[src/rtl/uart_rx.sv]
// uart_rx: 8-bit asynchronous serial receiver with a valid/ready byte output.
// The line is sampled at mid-bit through a 2-flop synchronizer.
// Optional even parity: define UART_RX_PARITY_EN to add one parity bit per frame
// (8E1). Without it, frames are 8N1 and parity_err_o is tied low.
// state_o exposes the FSM state for debug and checker binding.
//
// Output handshake: valid_o=1 means data_o holds an unconsumed byte. A transfer
// happens on a rising edge where valid_o=1 and ready_i=1. data_o only changes
// when valid_o=0 or on a transfer cycle. A byte that completes while an
// untransferred byte is held is dropped, and overrun_o pulses.
module uart_rx #(
  parameter int CLKS_PER_BIT = 434
) (
  input  logic       clk_i,
  input  logic       rst_ni,
  input  logic       rx_i,
  output logic [7:0] data_o,
  output logic       valid_o,
  input  logic       ready_i,
  output logic       frame_err_o,
  output logic       overrun_o,
  output logic       parity_err_o,
  output logic [2:0] state_o
);

  localparam int TW = $clog2(CLKS_PER_BIT);
  localparam logic [TW-1:0] T_HALF = TW'(CLKS_PER_BIT / 2 - 1);
  localparam logic [TW-1:0] T_FULL = TW'(CLKS_PER_BIT - 1);

  typedef enum logic [2:0] {
    IDLE   = 3'd0,
    START  = 3'd1,
    DATA   = 3'd2,
    PARITY = 3'd3,
    STOP   = 3'd4,
    BREAK  = 3'd5
  } state_t;

  state_t        state;
  logic [TW-1:0] timer;
  logic [2:0]    bit_idx;
  logic [7:0]    shift;
  logic          sync1;
  logic          rx_s;
  logic          byte_ok;

`ifdef UART_RX_PARITY_EN
  logic par_bad;
  assign byte_ok = ~par_bad;
`else
  assign byte_ok      = 1'b1;
  assign parity_err_o = 1'b0;
`endif

  assign state_o = state;

  // Two-flop synchronizer; resets to the idle (high) line level.
  always_ff @(posedge clk_i or negedge rst_ni) begin
    if (!rst_ni) begin
      sync1 <= 1'b1;
      rx_s  <= 1'b1;
    end else begin
      sync1 <= rx_i;
      rx_s  <= sync1;
    end
  end

  // Receive FSM with registered byte/valid outputs and one-cycle error pulses.
  always_ff @(posedge clk_i or negedge rst_ni) begin
    if (!rst_ni) begin
      state       <= IDLE;
      timer       <= '0;
      bit_idx     <= '0;
      shift       <= '0;
      data_o      <= 8'h00;
      valid_o     <= 1'b0;
      frame_err_o <= 1'b0;
      overrun_o   <= 1'b0;
`ifdef UART_RX_PARITY_EN
      parity_err_o <= 1'b0;
      par_bad      <= 1'b0;
`endif
    end else begin
      frame_err_o <= 1'b0;
      overrun_o   <= 1'b0;
`ifdef UART_RX_PARITY_EN
      parity_err_o <= 1'b0;
`endif
      // A transfer empties the holding register unless a new byte lands below.
      if (valid_o && ready_i) valid_o <= 1'b0;

      case (state)
        IDLE: begin
          timer <= '0;
          if (!rx_s) state <= START;
        end

        START: begin
          if (timer == T_HALF) begin
            timer <= '0;
            if (!rx_s) begin
              state   <= DATA;
              bit_idx <= '0;
`ifdef UART_RX_PARITY_EN
              par_bad <= 1'b0;
`endif
            end else begin
              // Line went back high before mid start bit: glitch, ignore.
              state <= IDLE;
            end
          end else begin
            timer <= timer + 1'b1;
          end
        end

        DATA: begin
          if (timer == T_FULL) begin
            timer <= '0;
            shift <= {rx_s, shift[7:1]};
            if (bit_idx == 3'd7) begin
`ifdef UART_RX_PARITY_EN
              state <= PARITY;
`else
              state <= STOP;
`endif
            end else begin
              bit_idx <= bit_idx + 3'd1;
            end
          end else begin
            timer <= timer + 1'b1;
          end
        end

`ifdef UART_RX_PARITY_EN
        PARITY: begin
          if (timer == T_FULL) begin
            timer <= '0;
            // Even parity: data bits plus parity bit hold an even number of ones.
            if ((^shift) != rx_s) begin
              parity_err_o <= 1'b1;
              par_bad      <= 1'b1;
            end
            state <= STOP;
          end else begin
            timer <= timer + 1'b1;
          end
        end
`endif

        STOP: begin
          if (timer == T_FULL) begin
            timer <= '0;
            if (rx_s) begin
              // Return to IDLE at mid stop bit so the next start edge is caught.
              state <= IDLE;
              if (byte_ok) begin
                if (!valid_o || ready_i) begin
                  data_o  <= shift;
                  valid_o <= 1'b1;
                end else begin
                  overrun_o <= 1'b1;
                end
              end
            end else begin
              frame_err_o <= 1'b1;
              state       <= BREAK;
            end
          end else begin
            timer <= timer + 1'b1;
          end
        end

        BREAK: begin
          if (rx_s) state <= IDLE;
        end

        default: state <= IDLE;
      endcase
    end
  end

endmodule

[config.mk]
export PLATFORM = ihp-sg13g2
export DESIGN_NAME = uart_rx
export DESIGN_NICKNAME = d
export VERILOG_FILES = /design/src/rtl/uart_rx.sv
export SDC_FILE = /design/constraint.sdc
export NUM_CORES = 1
export LEC_CHECK = 0
export ABC_AREA = 1
export BUFFER_PORTS_ARGS = -buffer_cell sg13g2_buf_4
export CAP_MARGIN = 5
export CORE_ASPECT_RATIO = 1.25
export CORE_MARGIN = 20
export CORE_UTILIZATION = 40
export DETAILED_ROUTE_END_ITERATION = 16
export HOLD_SLACK_MARGIN = 0.1
export PLACE_DENSITY = 0.6
export SETUP_SLACK_MARGIN = 0.2
export SLEW_MARGIN = 20
export SYNTH_ARGS = -nofsm -noshare
export SYNTH_HDL_FRONTEND = slang
export SYNTH_SLANG_ARGS = --single-unit
export TNS_END_PERCENT = 10
[constraint.sdc]
create_clock -name clk_i -period 1.2 [get_ports clk_i]
set_input_delay 0.12 -clock clk_i [delete_from_list [all_inputs] [get_ports clk_i]]
set_output_delay 0.12 -clock clk_i [all_outputs]
set_load 0.01 [all_outputs]
==> results of run 1 <==
## layout make-up
class / instances / share of cell area, %
clock buffer: 12 / 3.79
timing repair buffer: 54 / 14.5
sequential: 36 / 44.3
multi-input combinational: 146 / 33.7
inverter: 21 / 2.98
clock inverter: 4 / 0.542
tie: 1 / 0.181
## registers in the layout, summed over array words and instances (netlist names)
register,cells
frame_err_o,1
state_o,3
bit_idx,3
valid_o,1
data_o,8
overrun_o,1
timer,9
sync1,1
shift,8
rx_s,1
## kinds of logic (layout without fill, tap and decap cells)
family	count (synthesis)	count (layout)	synth area share, %
buffers and inverters	24	91	4.37
multiplexers	8	8	4.54
AO/OA/AOI/OAI	10	10	2.89
XOR/XNOR	3	3	1.36
other	1	1	0.227
flip-flops	36	36	55.2
AND/OR/NAND/NOR	125	125	31.4
## per-stage QoR
stage | instance area [um^2] | hold WS (ns) | power, mW | setup WS (ns)
5_1_grt | 4020 | 0.179 | 3.38 | 0.0817
3_3_place_gp | 3590 | 0.187 | 2.47 | 0.117
3_5_place_dp | 3590 | 0.186 | 2.47 | 0.104
4_1_cts | 3900 | 0.108 | 3.11 | 0.178
6_report | 4020 | 0.186 | 3.20 | 0.169
2_1_floorplan | 3210 | 0.171 | 2.22 | 0.145
## path summary, 6_finish.rpt
check	slack, ns	from	end
worst min-delay path	0.19	ready_i	overrun_o$_DFF_PN0_
worst max register to register	0.17	timer[7]$_DFFE_PN0P_	state_o[0]$_DFFE_PN0P_
worst max-delay path	0.17	timer[7]$_DFFE_PN0P_	state_o[0]$_DFFE_PN0P_
min in group asynchronous	0.48	rst_ni	sync1$_DFF_PN1_
worst min register to register	0.20	sync1$_DFF_PN1_	rx_s$_DFF_PN1_
max in group asynchronous	0.38	rst_ni	shift[1]$_DFFE_PN0P_
## routing by layer
| metal | GRT usage (%) | vias to the layer above | wire [um] |
|---|---|---|---|
| Metal3 | 6.63 | 22 | 2040 |
| Metal4 | 0 | 0 | 105 |
| Metal2 | 12.9 | 605 | 3220 |
| Metal5 | 0 | - | 0 |
| Metal1 | - | 819 | - |
## tightest hold or removal path, delay by kind of cell
kind | cells | cell delay [ns]
AND/OR/NAND/NOR | 2 | 0.19
buffers and inverters | 1 | 0.06
## repair_timing
action / in CTS / in global routing
setup buffers: 9 / 5
pin swaps: 6 / 7
endpoints found under the setup margin: 29 / 32
endpoints found under the hold margin: 1 / 4
hold buffers: 1 / 1
resized for setup: 14 / 17
## power by group through the flow
stage          logic [mW]  registers (mW)  clock network (mW)
6_report            0.767            1.83               0.605
4_1_cts             0.667            1.81               0.631
5_1_grt             0.859            1.83               0.686
2_1_floorplan       0.388            1.83                   0
3_5_place_dp        0.646            1.83                   0
3_3_place_gp        0.648            1.83                   0
## placed cells by master, fill, tap and decap left out
cell / netlist / final
dlygate4sd3_1: 0 / 2
xor2_1: 1 / 1
nor2_2: 4 / 9
inv_1: 20 / 22
and2_1: 1 / 1
inv_2: 1 / 3
nor3_2: 1 / 1
dfrbpq_1: 36 / 27
a21oi_1: 7 / 6
buf_4: 0 / 27
nand4_1: 1 / 1
buf_1: 2 / 30
nand2b_1: 2 / 2
nand2_2: 3 / 15
a21oi_2: 0 / 1
a22oi_1: 1 / 1
nand2_1: 55 / 43
nor2b_1: 3 / 3
tielo: 1 / 1
mux2_1: 8 / 8
nor2_1: 28 / 23
buf_8: 0 / 2
buf_2: 1 / 5
nor3_1: 5 / 5
dfrbpq_2: 0 / 9
o21ai_1: 2 / 2
nand3_1: 22 / 22
xnor2_1: 2 / 2
==> summary.md, run 1 <==
| Metric | Value |
|---|---|
| Result of the run | finished clean |
| Synthesized instance count | 207 |
| Tightest slew margin relative to the limit | 91.3% |
| Average via count per standard cell | 5.28 |
| Count of buffers from port buffering | 17 |
| Post-Route Setup TNS | 0 ns |
| Die X-Extent | 120 um |
| Kind of launch point of the worst setup path | flop |
| Hold Path Class | input port to flop |
| Initial standard-cell utilization of the core | 42.5% |
| Final net count | 273 |
| Area fraction of the dominant cell type after synthesis | 55.2% |
| Die Area | 16800 um^2 |
| Synth top cells by count | nand2_1, dfrbpq_1, nor2_1 |
| Share of total power in the clock network | 18.9% |
| Category of the most critical setup path | flop to flop |
| Worst Hold Path Cells | 3 |
| Seq. cell area | 1780 um^2 |
| CTS Sinks | 36 |
| Count of placed standard cells including taps | 242 |
| Worst R2R Path Depth | 9 |
| Residual overflow from global routing | 0 |
| Power density of the placed cells | 796 nW/um^2 |
| Crit path DAT | 1.14 ns |
| Leading cell types by total area after synthesis | dfrbpq_1, nand2_1, nor2_1 |
| CTS Buffer Depth | 2 |
| FF+latch count, synth | 36 |
| Number of buffer and inverter instances along the worst setup path | 2 |
| Stages on the worst setup path | 9 |
| Net switching power figure | 801 uW |
| Worst-path maximum fanout | 3 |
| Fin util | 53.3% |
| Antenna diode instance count | 0 |
| Final routed DRC violation total | 0 |
| CTS Buf Count | 9 |
| Maximum number of pins on one net before global-route repair | 9 |
| Max Clock Freq | 970 MHz |
| Synthesized area divided by synthesized cell count | 15.4 um^2 |
| Share of final-layout standard cells stronger than drive strength 1 | 26.3% |
| Number of placement rows | 25 |
| Area added between synthesis and finish | 25.7% |
| Category of the worst setup path capture point | flop |
| Via count of the first global-routing pass | 1435 |
| Hold violation count in the final report | 0 |
| Slowest-stage cell, CP | dfrbpq_2 |
| Initial antenna violation count | 0 |
| Distinct cell type count after synthesis | 23 |
| Detailed-route wire length | 5.36 mm |
| Least-Margin Pin Slew | 0.218 ns |
| Cell type group with the largest total delay on the critical path | simple AND/OR/NAND/NOR gates |
| Post-route ant nets | 0 |
| Multi-input logic area | 1350 um^2 |
| Fill cell total of the finished layout | 449 |
| Worst clock skew on the final layout | 0.00578 ns |
| Delay of the slowest critical-path stage | 0.20 ns |
| Number of optimization iterations in the first detailed-route pass | 4 |
| Total internal power | 2.40 mW |
| Netlist area before placement | 3200 um^2 |
| Fraction of power consumed by sequential logic | 57.1% |
| Switching share of power | 25.0% |
| Std-Cell Core Area | 7530 um^2 |
| Height of the die | 140 um |
| Final routed wire length divided by cell count | 19.6 um |
| Final worst-path cycle share | 85.9% |
| Leakage | 238 nW |
| Post-synthesis net count | 211 |
| Worst ir drop on vdd | 9.49 mV |
| Wire length of the first global-routing pass | 8.45 mm |
| Minimum period implied by the final worst setup slack | 1.03 ns |
| Final count of pins violating max slew | 0 |
| Top-level I/O count | 19 |
| Data required time of the worst path | 1.31 ns |
| Via count | 1446 |
| Clk slew on worst S/H paths | 0.04 ns |
| Taps Inserted | 0 |
| Largest area contributor in the synthesized netlist | dfrbpq_1 |
| Max-fanout violation count | 0 |
| Clock latency on the worst-skew pair | 0.23 ns |
| Clk root buf | buf_4 |
| Cell-by-cell trace of the critical path | nand2_2, nor2_2, buf_1, buf_1, nor2b_1, nor2_1, nor2_1, nand3_1, nand2_1 |
| Number of H-tree levels | 3 |
| Share of the yosys chip area belonging to registers | 55.2% |
| GRT Util Overall | 4.70% |
| Placer's final routability congestion estimate | 0.469 |
| Detailed-placement wirelength estimate | 3.91 mm |
| Count of max-cap constraint violations | 0 |
| Comb pwr share | 24.0% |
| Final setup violating endpoints | 0 |
| Number of DRC markers in iteration 0 | 68 |
| Final non-filler cell total | 274 |
| Clock tree from TritonCTS | done |
| Most numerous cell in the Yosys netlist | nand2_1 |
| Count of warnings emitted by yosys | 1 |
| Most used flip-flop cell after synthesis | dfrbpq_1 |
| Unrepaired setup endpoints after global routing | true |
No activity file was read; power rests on OpenSTA's default activity.
==> run 2, diff against run 1 <==
Settings changed: ABC_AREA 1 to unset.
==> summary.md, run 2 <==
| Metric | Value |
|---|---|
| FF+latch count, synth | 36 (unchanged) |
| Synthesized instance count | 165 (-20%) |
| Data required time of the worst path | 1.31 ns (about the same) |
| Worst clock skew on the final layout | 0.00431 ns (-0.00147 ns) |
| Register containing the most flip-flops in the final layout | timer |
| Synthesized area divided by synthesized cell count | 18.8 um^2 (+22%) |
| Via count | 1307 (-9.6%) |
| Height of the die | 138 um (-1.0%) |
| Share of synthesized cell area in and, or, nand and nor gates | 19.8% (-12 points) |
| Largest registers | timer (9), data_o (8), shift (8) |
| Clock latency on the worst-skew pair | 0.22 ns (about the same) |
| Final non-filler cell total | 223 (-19%) |
| Critical Path Most Common Cell | nand3b_1 |
| Count of buffers from port buffering | 17 (unchanged) |
| Average via count per standard cell | 5.86 (+11%) |
| Leakage | 246 nW (+3.5%) |
| Least-Margin Pin Slew | 0.225 ns (+0.00714 ns) |
| Distinct cell type count after synthesis | 27 (+17%) |
| Xor and xnor fraction of the mapped netlist area | 2.81% (+1.4 points) |
| Minimum period implied by the final worst setup slack | 1.14 ns (+0.111 ns) |
| GRT Util Overall | 4.82% (+0.12 points) |
| Count of max-cap constraint violations | 0 (unchanged) |
| Hold violation count in the final report | 0 (unchanged) |
| Result of the run | finished clean |
| Final worst-path cycle share | 95.1% (+9.3 points) |
| Die X-Extent | 119 um (-0.97%) |
| Fill cell total of the finished layout | 421 (-6.2%) |
| Residual overflow from global routing | 0 (unchanged) |
| Count of placed standard cells including taps | 204 (-16%) |
| Slowest-stage cell, CP | dfrbpq_2 |
| Number of H-tree levels | 3 (unchanged) |
| Crit path DAT | 1.25 ns (+0.11 ns) |
| Area added between synthesis and finish | 22.4% |
| Unrepaired setup endpoints after global routing | true |
| Most numerous cell in the Yosys netlist | dfrbpq_1 |
| Placer's final routability congestion estimate | 0.472 (+0.62%) |
| Number of placement rows | 25 (unchanged) |
| Leading cell types by total area after synthesis | dfrbpq_1, mux2_1, o21ai_1 |
| Top-level I/O count | 19 (unchanged) |
| Wire length of the first global-routing pass | 8.52 mm (+0.85%) |
| Die Area | 16500 um^2 (-2.0%) |
| Most used flip-flop cell after synthesis | dfrbpq_1 |
| Maximum number of pins on one net before global-route repair | 9 (unchanged) |
| Std-Cell Core Area | 7390 um^2 (-1.8%) |
| Clk slew on worst S/H paths | 0.04 ns (about the same) |
| Area fraction of the dominant cell type after synthesis | 56.8% (+1.6 points) |
| Post-route standard cell area excluding fillers | 3800 um^2 (-5.4%) |
| Number of optimization iterations in the first detailed-route pass | 4 (unchanged) |
| Max Clock Freq | 876 MHz (-9.7%) |
| Final setup violating endpoints | 0 (unchanged) |
| Final count of pins violating max slew | 0 (unchanged) |
| Worst ir drop on vdd | 5.90 mV (-38%) |
| Netlist area before placement | 3100 um^2 (-2.9%) |
| Via count of the first global-routing pass | 1362 (-5.1%) |
| Clk root buf | buf_4 |
| Number of DRC markers in iteration 0 | 38 (-44%) |
| Placement-stage worst setup slack | -0.00705 ns (-0.111 ns) |
| CTS Buf Count | 9 (unchanged) |
| Share of final-layout standard cells stronger than drive strength 1 | 18.8% (-7.4 points) |
| CTS Buffer Depth | 2 (unchanged) |
| Final net count | 225 (-18%) |
| Largest area contributor in the synthesized netlist | dfrbpq_1 |
| Most frequent cells in the layout | dfrbpq_1, buf_4, buf_1, mux2_1 |
| Kind of launch point of the worst setup path | flop |
| Synth top cells by count | dfrbpq_1, mux2_1, nand2_1 |
| Number of flip-flops in the largest register | 9 (unchanged) |
| Most common library cell in the layout ignoring fill and taps | dfrbpq_1 |
| Final routed wire length divided by cell count | 23.4 um (+20%) |
| Taps Inserted | 0 (unchanged) |
| Tightest slew margin relative to the limit | 91.0% (-0.28 points) |
| Dominant combinational cell family by area after synthesis | simple AND/OR/NAND/NOR gates |
| Final routed DRC violation total | 0 (unchanged) |
| Max-fanout violation count | 0 (unchanged) |
| Minimum setup slack in the final design | 0.0582 ns (-0.111 ns) |
| Count of warnings emitted by yosys | 1 (unchanged) |
| Cell-by-cell trace of the critical path | nand3b_1, nor4_2, nand3b_1, nand2b_1, buf_8, mux2_1 |
| Mux cell area share after synthesis | 8.77% (+4.2 points) |
| Antenna diode instance count | 0 (unchanged) |
| Area after DPL | 3510 um^2 (-2.4%) |
| CTS Sinks | 36 (unchanged) |
| Post-route ant nets | 0 (unchanged) |
| Share of the yosys chip area belonging to registers | 56.8% (+1.6 points) |
| Hold Path Class | input port to flop |
| Post-synthesis net count | 169 (-20%) |
| Complex-gate fraction of the synthesized area | 8.88% (+6.0 points) |
| Detailed-placement wirelength estimate | 3.97 mm (+1.6%) |
| Detailed-route wire length | 5.23 mm (-2.6%) |
| Worst-path maximum fanout | 8 (+5) |
| Category of the most critical setup path | flop to flop |
| Category of the worst setup path capture point | flop |
| Power density of the placed cells | 703 nW/um^2 (-12%) |
| Initial standard-cell utilization of the core | 42.0% (-0.47 points) |
| Initial antenna violation count | 0 (unchanged) |
| Delay of the slowest critical-path stage | 0.20 ns (about the same) |
| Clock tree from TritonCTS | done |
-- run 2: cell count changes in the layout (fill, tap and decap cells not counted), moves of 4 or more --
cell,delta
nand2_2,-13
nor2_1,-9
and2_1,+6
o21ai_1,+12
nand3_1,-17
nor2_2,-9
mux2_1,+7
inv_1,-11
buf_1,-4
buf_2,-4
or2_1,+4
a21o_1,+4
nand2_1,-30
-- run 2: final cells by class --
cell class | instances | area, um^2 | share of cell area [%]
Inverter | 7 | 38.1 | 1.00
Clock inverter | 4 | 21.8 | 0.573
Multi-Input combinational cell | 116 | 1260 | 33.3
Clock buffer | 9 | 131 | 3.44
Sequential cell | 36 | 1770 | 46.7
Timing Repair Buffer | 50 | 562 | 14.8
Tie cell | 1 | 7.26 | 0.191
-- run 2: worst max-delay path: cells and delay by family (launching register included) --
kind	cells	cell delay (ns)
flip-flops	1	0.20
multiplexers	1	0.13
AND/OR/NAND/NOR	4	0.59
buffers and inverters	1	0.11
-- run 2: worst paths after layout --
| check | cells after the start | start | endpoint | slack (ns) |
|---|---|---|---|---|
| setup / recovery | 6 | timer[0]$_DFFE_PN0P_ | data_o[3]$_DFFE_PN0P_ | 0.06 |
| hold / removal | 3 | ready_i | overrun_o$_DFF_PN0_ | 0.12 |
| setup reg to reg | 6 | timer[0]$_DFFE_PN0P_ | data_o[3]$_DFFE_PN0P_ | 0.06 |
| hold reg to reg | 0 | sync1$_DFF_PN1_ | rx_s$_DFF_PN1_ | 0.20 |
| max in group asynchronous | 3 | rst_ni | valid_o$_DFF_PN0_ | 0.44 |
| min in group asynchronous | 2 | rst_ni | timer[1]$_DFFE_PN0P_ | 0.47 |
-- run 2: timing repair --
action	in CTS	in global routing
gates resized for setup	10	8
endpoints found under the setup margin	29	31
setup buffers	3	1
hold buffers	1	1
pin swaps	3	5
hold endpoints to repair	1	2
-- run 2: logic make-up (layout without fill, tap and decap cells) --
family	after synthesis	in the layout
mux	15	15
flops	36	36
other cells	1	1
xor+xnor	6	6
simple gates	68	68
compound gates	27	27
buf+inv	12	70
-- run 2: stage by stage --
step	setup TNS [ns]	utilization (%)	hold slack [ns]	total power, mW
finish	0	51.4	0.120	2.67
global route	-0.0726	51.4	0.111	2.77
CTS	0	50.6	0.102	2.67
detailed placement	-0.00705	47.5	0.186	2.10
global placement	0	47.5	0.185	2.09
floorplan	0	-	0.171	1.99
-- run 2: where the power goes --
part           switching [mW]  internal, mW
sequential             0.0494          1.76
clock                   0.273         0.284
combinational           0.148         0.151
-- run 2: routing by layer --
metal / wire (um) / vias up / GRT usage (%)
Metal2: 3040 / 563 / 13.3
Metal1: - / 712 / -
Metal4: 160 / 2 / 0.0571
Metal5: 26 / - / 0
Metal3: 2000 / 30 / 6.74
==> run 3, diff against run 2 <==
Settings changed: CORE_ASPECT_RATIO 1.25 to 0.8, CORE_UTILIZATION 40 to 50, PLACE_DENSITY 0.6 to 0.73.
==> summary.md, run 3 (synthesis results as in run 2) <==
| Metric | Value |
|---|---|
| Final worst-path cycle share | 101% (+5.8 points) |
| Worst ir drop on vdd | 4.44 mV (-25%) |
| Least-Margin Pin Slew | 0.225 ns (-0.000478 ns) |
| Clk slew on worst S/H paths | 0.04 ns (about the same) |
| Clock latency on the worst-skew pair | 0.22 ns (about the same) |
| Post-route standard cell area excluding fillers | 3900 um^2 (+2.5%) |
| Most frequent cells in the layout | dfrbpq_1, buf_1, buf_4, mux2_1, o21ai_1 |
| Placement-stage worst setup slack | -0.0665 ns (-0.0594 ns) |
| CTS Buf Count | 9 (unchanged) |
| Register containing the most flip-flops in the final layout | timer |
| Number of DRC markers in iteration 0 | 102 (+170%) |
| Std-Cell Core Area | 5640 um^2 (-24%) |
| Category of the most critical setup path | flop to flop |
| Number of placement rows | 17 (-32%) |
| Average via count per standard cell | 6.13 (+4.7%) |
| Top-level I/O count | 19 (unchanged) |
| Worst clock skew on the final layout | 0.00800 ns (+0.00369 ns) |
| CTS Buffer Depth | 2 (unchanged) |
| Number of optimization iterations in the first detailed-route pass | 4 (unchanged) |
| Register-to-Register Setup Slack | -0.01 ns (-0.07 ns) |
| Maximum number of pins on one net before global-route repair | 9 (unchanged) |
| Via count of the first global-routing pass | 1423 (+4.5%) |
| Data required time of the worst path | 1.30 ns (about the same) |
| Result of the run | finished with violations |
| Minimum setup slack in the final design | -0.0108 ns (-0.0691 ns) |
| Most common library cell in the layout ignoring fill and taps | dfrbpq_1 |
| Comb pwr share | 12.9% (+1.7 points) |
| Largest registers | timer (9), data_o (8), shift (8) |
| Fill cell total of the finished layout | 252 (-40%) |
| Taps Inserted | 0 (unchanged) |
| Detailed-route wire length | 5.40 mm (+3.3%) |
| Worst R2R Path Depth | 6 (unchanged) |
| Hold violation count in the final report | 0 (unchanged) |
| Max-fanout violation count | 0 (unchanged) |
| Startpoint of the lowest-slack hold path | ready_i |
| Residual overflow from global routing | 0 (unchanged) |
| Count of max-cap constraint violations | 0 (unchanged) |
| Wire length of the first global-routing pass | 8.42 mm (-1.2%) |
| Initial antenna violation count | 0 (unchanged) |
| Reg-to-reg critical path startpoint | timer[8]$_DFFE_PN0P_ |
| Die X-Extent | 128 um (+7.8%) |
| Switching share of power | 18.4% (+0.82 points) |
| Initial standard-cell utilization of the core | 55.0% (+13 points) |
| Post-route ant nets | 0 (unchanged) |
| Violated checks | negative setup slack |
| Via count | 1417 (+8.4%) |
| Detailed-placement wirelength estimate | 4.02 mm (+1.2%) |
| Number of flip-flops in the largest register | 9 (unchanged) |
| Share of total power in the clock network | 20.7% (-0.2 points) |
| Final setup violating endpoints | 1 (+1) |
| Height of the die | 110 um (-20%) |
| Hold Path Class | input port to flop |
| Final routed wire length divided by cell count | 23.4 um (-0.25%) |
| Hold endpoint | overrun_o$_DFF_PN0_ |
| Fraction of power consumed by sequential logic | 66.5% (-1.4 points) |
| Die Area | 14200 um^2 (-14%) |
| Share of final-layout standard cells stronger than drive strength 1 | 22.5% (+3.7 points) |
| Net switching power figure | 499 uW (+6.3%) |
| Total internal power | 2.21 mW (+0.53%) |
| Antenna diode instance count | 0 (unchanged) |
| Clk root buf | buf_4 |
| Area added between synthesis and finish | 25.5% |
| CTS Sinks | 36 (unchanged) |
| Crit path DAT | 1.31 ns (+0.06 ns) |
| Count of buffers from port buffering | 17 (unchanged) |
| Unrepaired setup endpoints after global routing | true |
| Minimum period implied by the final worst setup slack | 1.21 ns (+0.0691 ns) |
| Final net count | 233 (+3.6%) |
| Max Clock Freq | 826 MHz (-5.7%) |
| Area after DPL | 3520 um^2 (+0.36%) |
| Category of the worst setup path capture point | flop |
| Number of H-tree levels | 3 (unchanged) |
| Final count of pins violating max slew | 0 (unchanged) |
| Leakage | 137 nW (-44%) |
| FF-to-FF End | data_o[6]$_DFFE_PN0P_ |
| Placer's final routability congestion estimate | 0.471 (-0.28%) |
| Power density of the placed cells | 696 nW/um^2 (-0.98%) |
| GRT Util Overall | 5.38% (+0.56 points) |
| Worst Hold Path Cells | 3 (unchanged) |
| Tightest slew margin relative to the limit | 91.0% (about the same) |
| Clock tree from TritonCTS | done |
| Final routed DRC violation total | 0 (unchanged) |
| Kind of launch point of the worst setup path | flop |
| Worst-path maximum fanout | 8 (unchanged) |
-- run 3: cell types whose count changed in the layout (fill, tap and decap cells not counted), sizes merged --
cell  change
buf       +8
-- run 3: layout make-up --
| class | instances | area, um^2 | share of cell area (%) |
|---|---|---|---|
| Clock inverter | 4 | 21.8 | 0.559 |
| Multi-Input combinational cell | 116 | 1300 | 33.3 |
| Sequential cell | 36 | 1770 | 45.4 |
| Clock buffer | 9 | 131 | 3.35 |
| Inverter | 7 | 38.1 | 0.978 |
| Timing Repair Buffer | 58 | 630 | 16.2 |
| Tie cell | 1 | 7.26 | 0.186 |
-- run 3: layer usage --
| layer | vias to the layer above | wire, um | track usage [%] |
|---|---|---|---|
| Metal1 | 729 | - | - |
| Metal2 | 646 | 2570 | 12.6 |
| Metal3 | 37 | 2610 | 9.15 |
| Metal4 | 5 | 175 | 0.131 |
| Metal5 | - | 46 | 0 |
-- run 3: power by group through the flow --
stage | registers [mW] | clock network [mW] | logic [mW]
6_report | 1.80 | 0.561 | 0.349
2_1_floorplan | 1.83 | 0 | 0.164
3_3_place_gp | 1.81 | 0 | 0.292
3_5_place_dp | 1.81 | 0 | 0.296
5_1_grt | 1.81 | 0.630 | 0.385
4_1_cts | 1.79 | 0.580 | 0.311
-- run 3: worst max path at each step --
stage                                      start                     to  depth (start not counted)
final                       timer[8]$_DFFE_PN0P_  data_o[6]$_DFFE_PN0P_                          6
after global routing        timer[0]$_DFFE_PN0P_  data_o[6]$_DFFE_PN0P_                          6
after CTS                   timer[5]$_DFFE_PN0P_  data_o[6]$_DFFE_PN0P_                          6
after detailed placement    timer[1]$_DFFE_PN0P_   shift[5]$_DFFE_PN0P_                          6
after global placement    state_o[2]$_DFFE_PN0P_  data_o[6]$_DFFE_PN0P_                          6
after floorplan             timer[3]$_DFFE_PN0P_  data_o[0]$_DFFE_PN0P_                          6
-- run 3: worst max-delay path: stages (launching register included) --
cell      delay, ns
dfrbpq_1       0.21
nand2b_1       0.10
nor4_2         0.21
nand3b_1       0.16
nand2b_2       0.15
buf_8          0.10
mux2_1         0.14
-- run 3: repair_timing --
item / in CTS / in global routing
gates resized for setup: 6 / 19
gates cloned: 0 / 0
endpoints found under the setup margin: 31 / 32
pin swaps: 3 / 13
hold buffers: 2 / 0
setup buffers: 8 / 5
endpoints found under the hold margin: 4 / 0
-- run 3: through the flow --
| step | util, % | std cells | setup TNS, ns | hold slack (ns) | total power, mW |
|---|---|---|---|---|---|
| finish | 69.0 | 231 | -0.0108 | 0.135 | 2.71 |
| global route | 69.0 | 231 | -0.842 | 0.117 | 2.82 |
| CTS | 67.1 | 226 | 0 | 0.118 | 2.69 |
| detailed placement | 62.4 | 203 | -0.765 | 0.185 | 2.11 |
| global placement | 62.4 | 203 | 0 | 0.186 | 2.10 |
| floorplan | - | 165 | 0 | 0.171 | 1.99 |
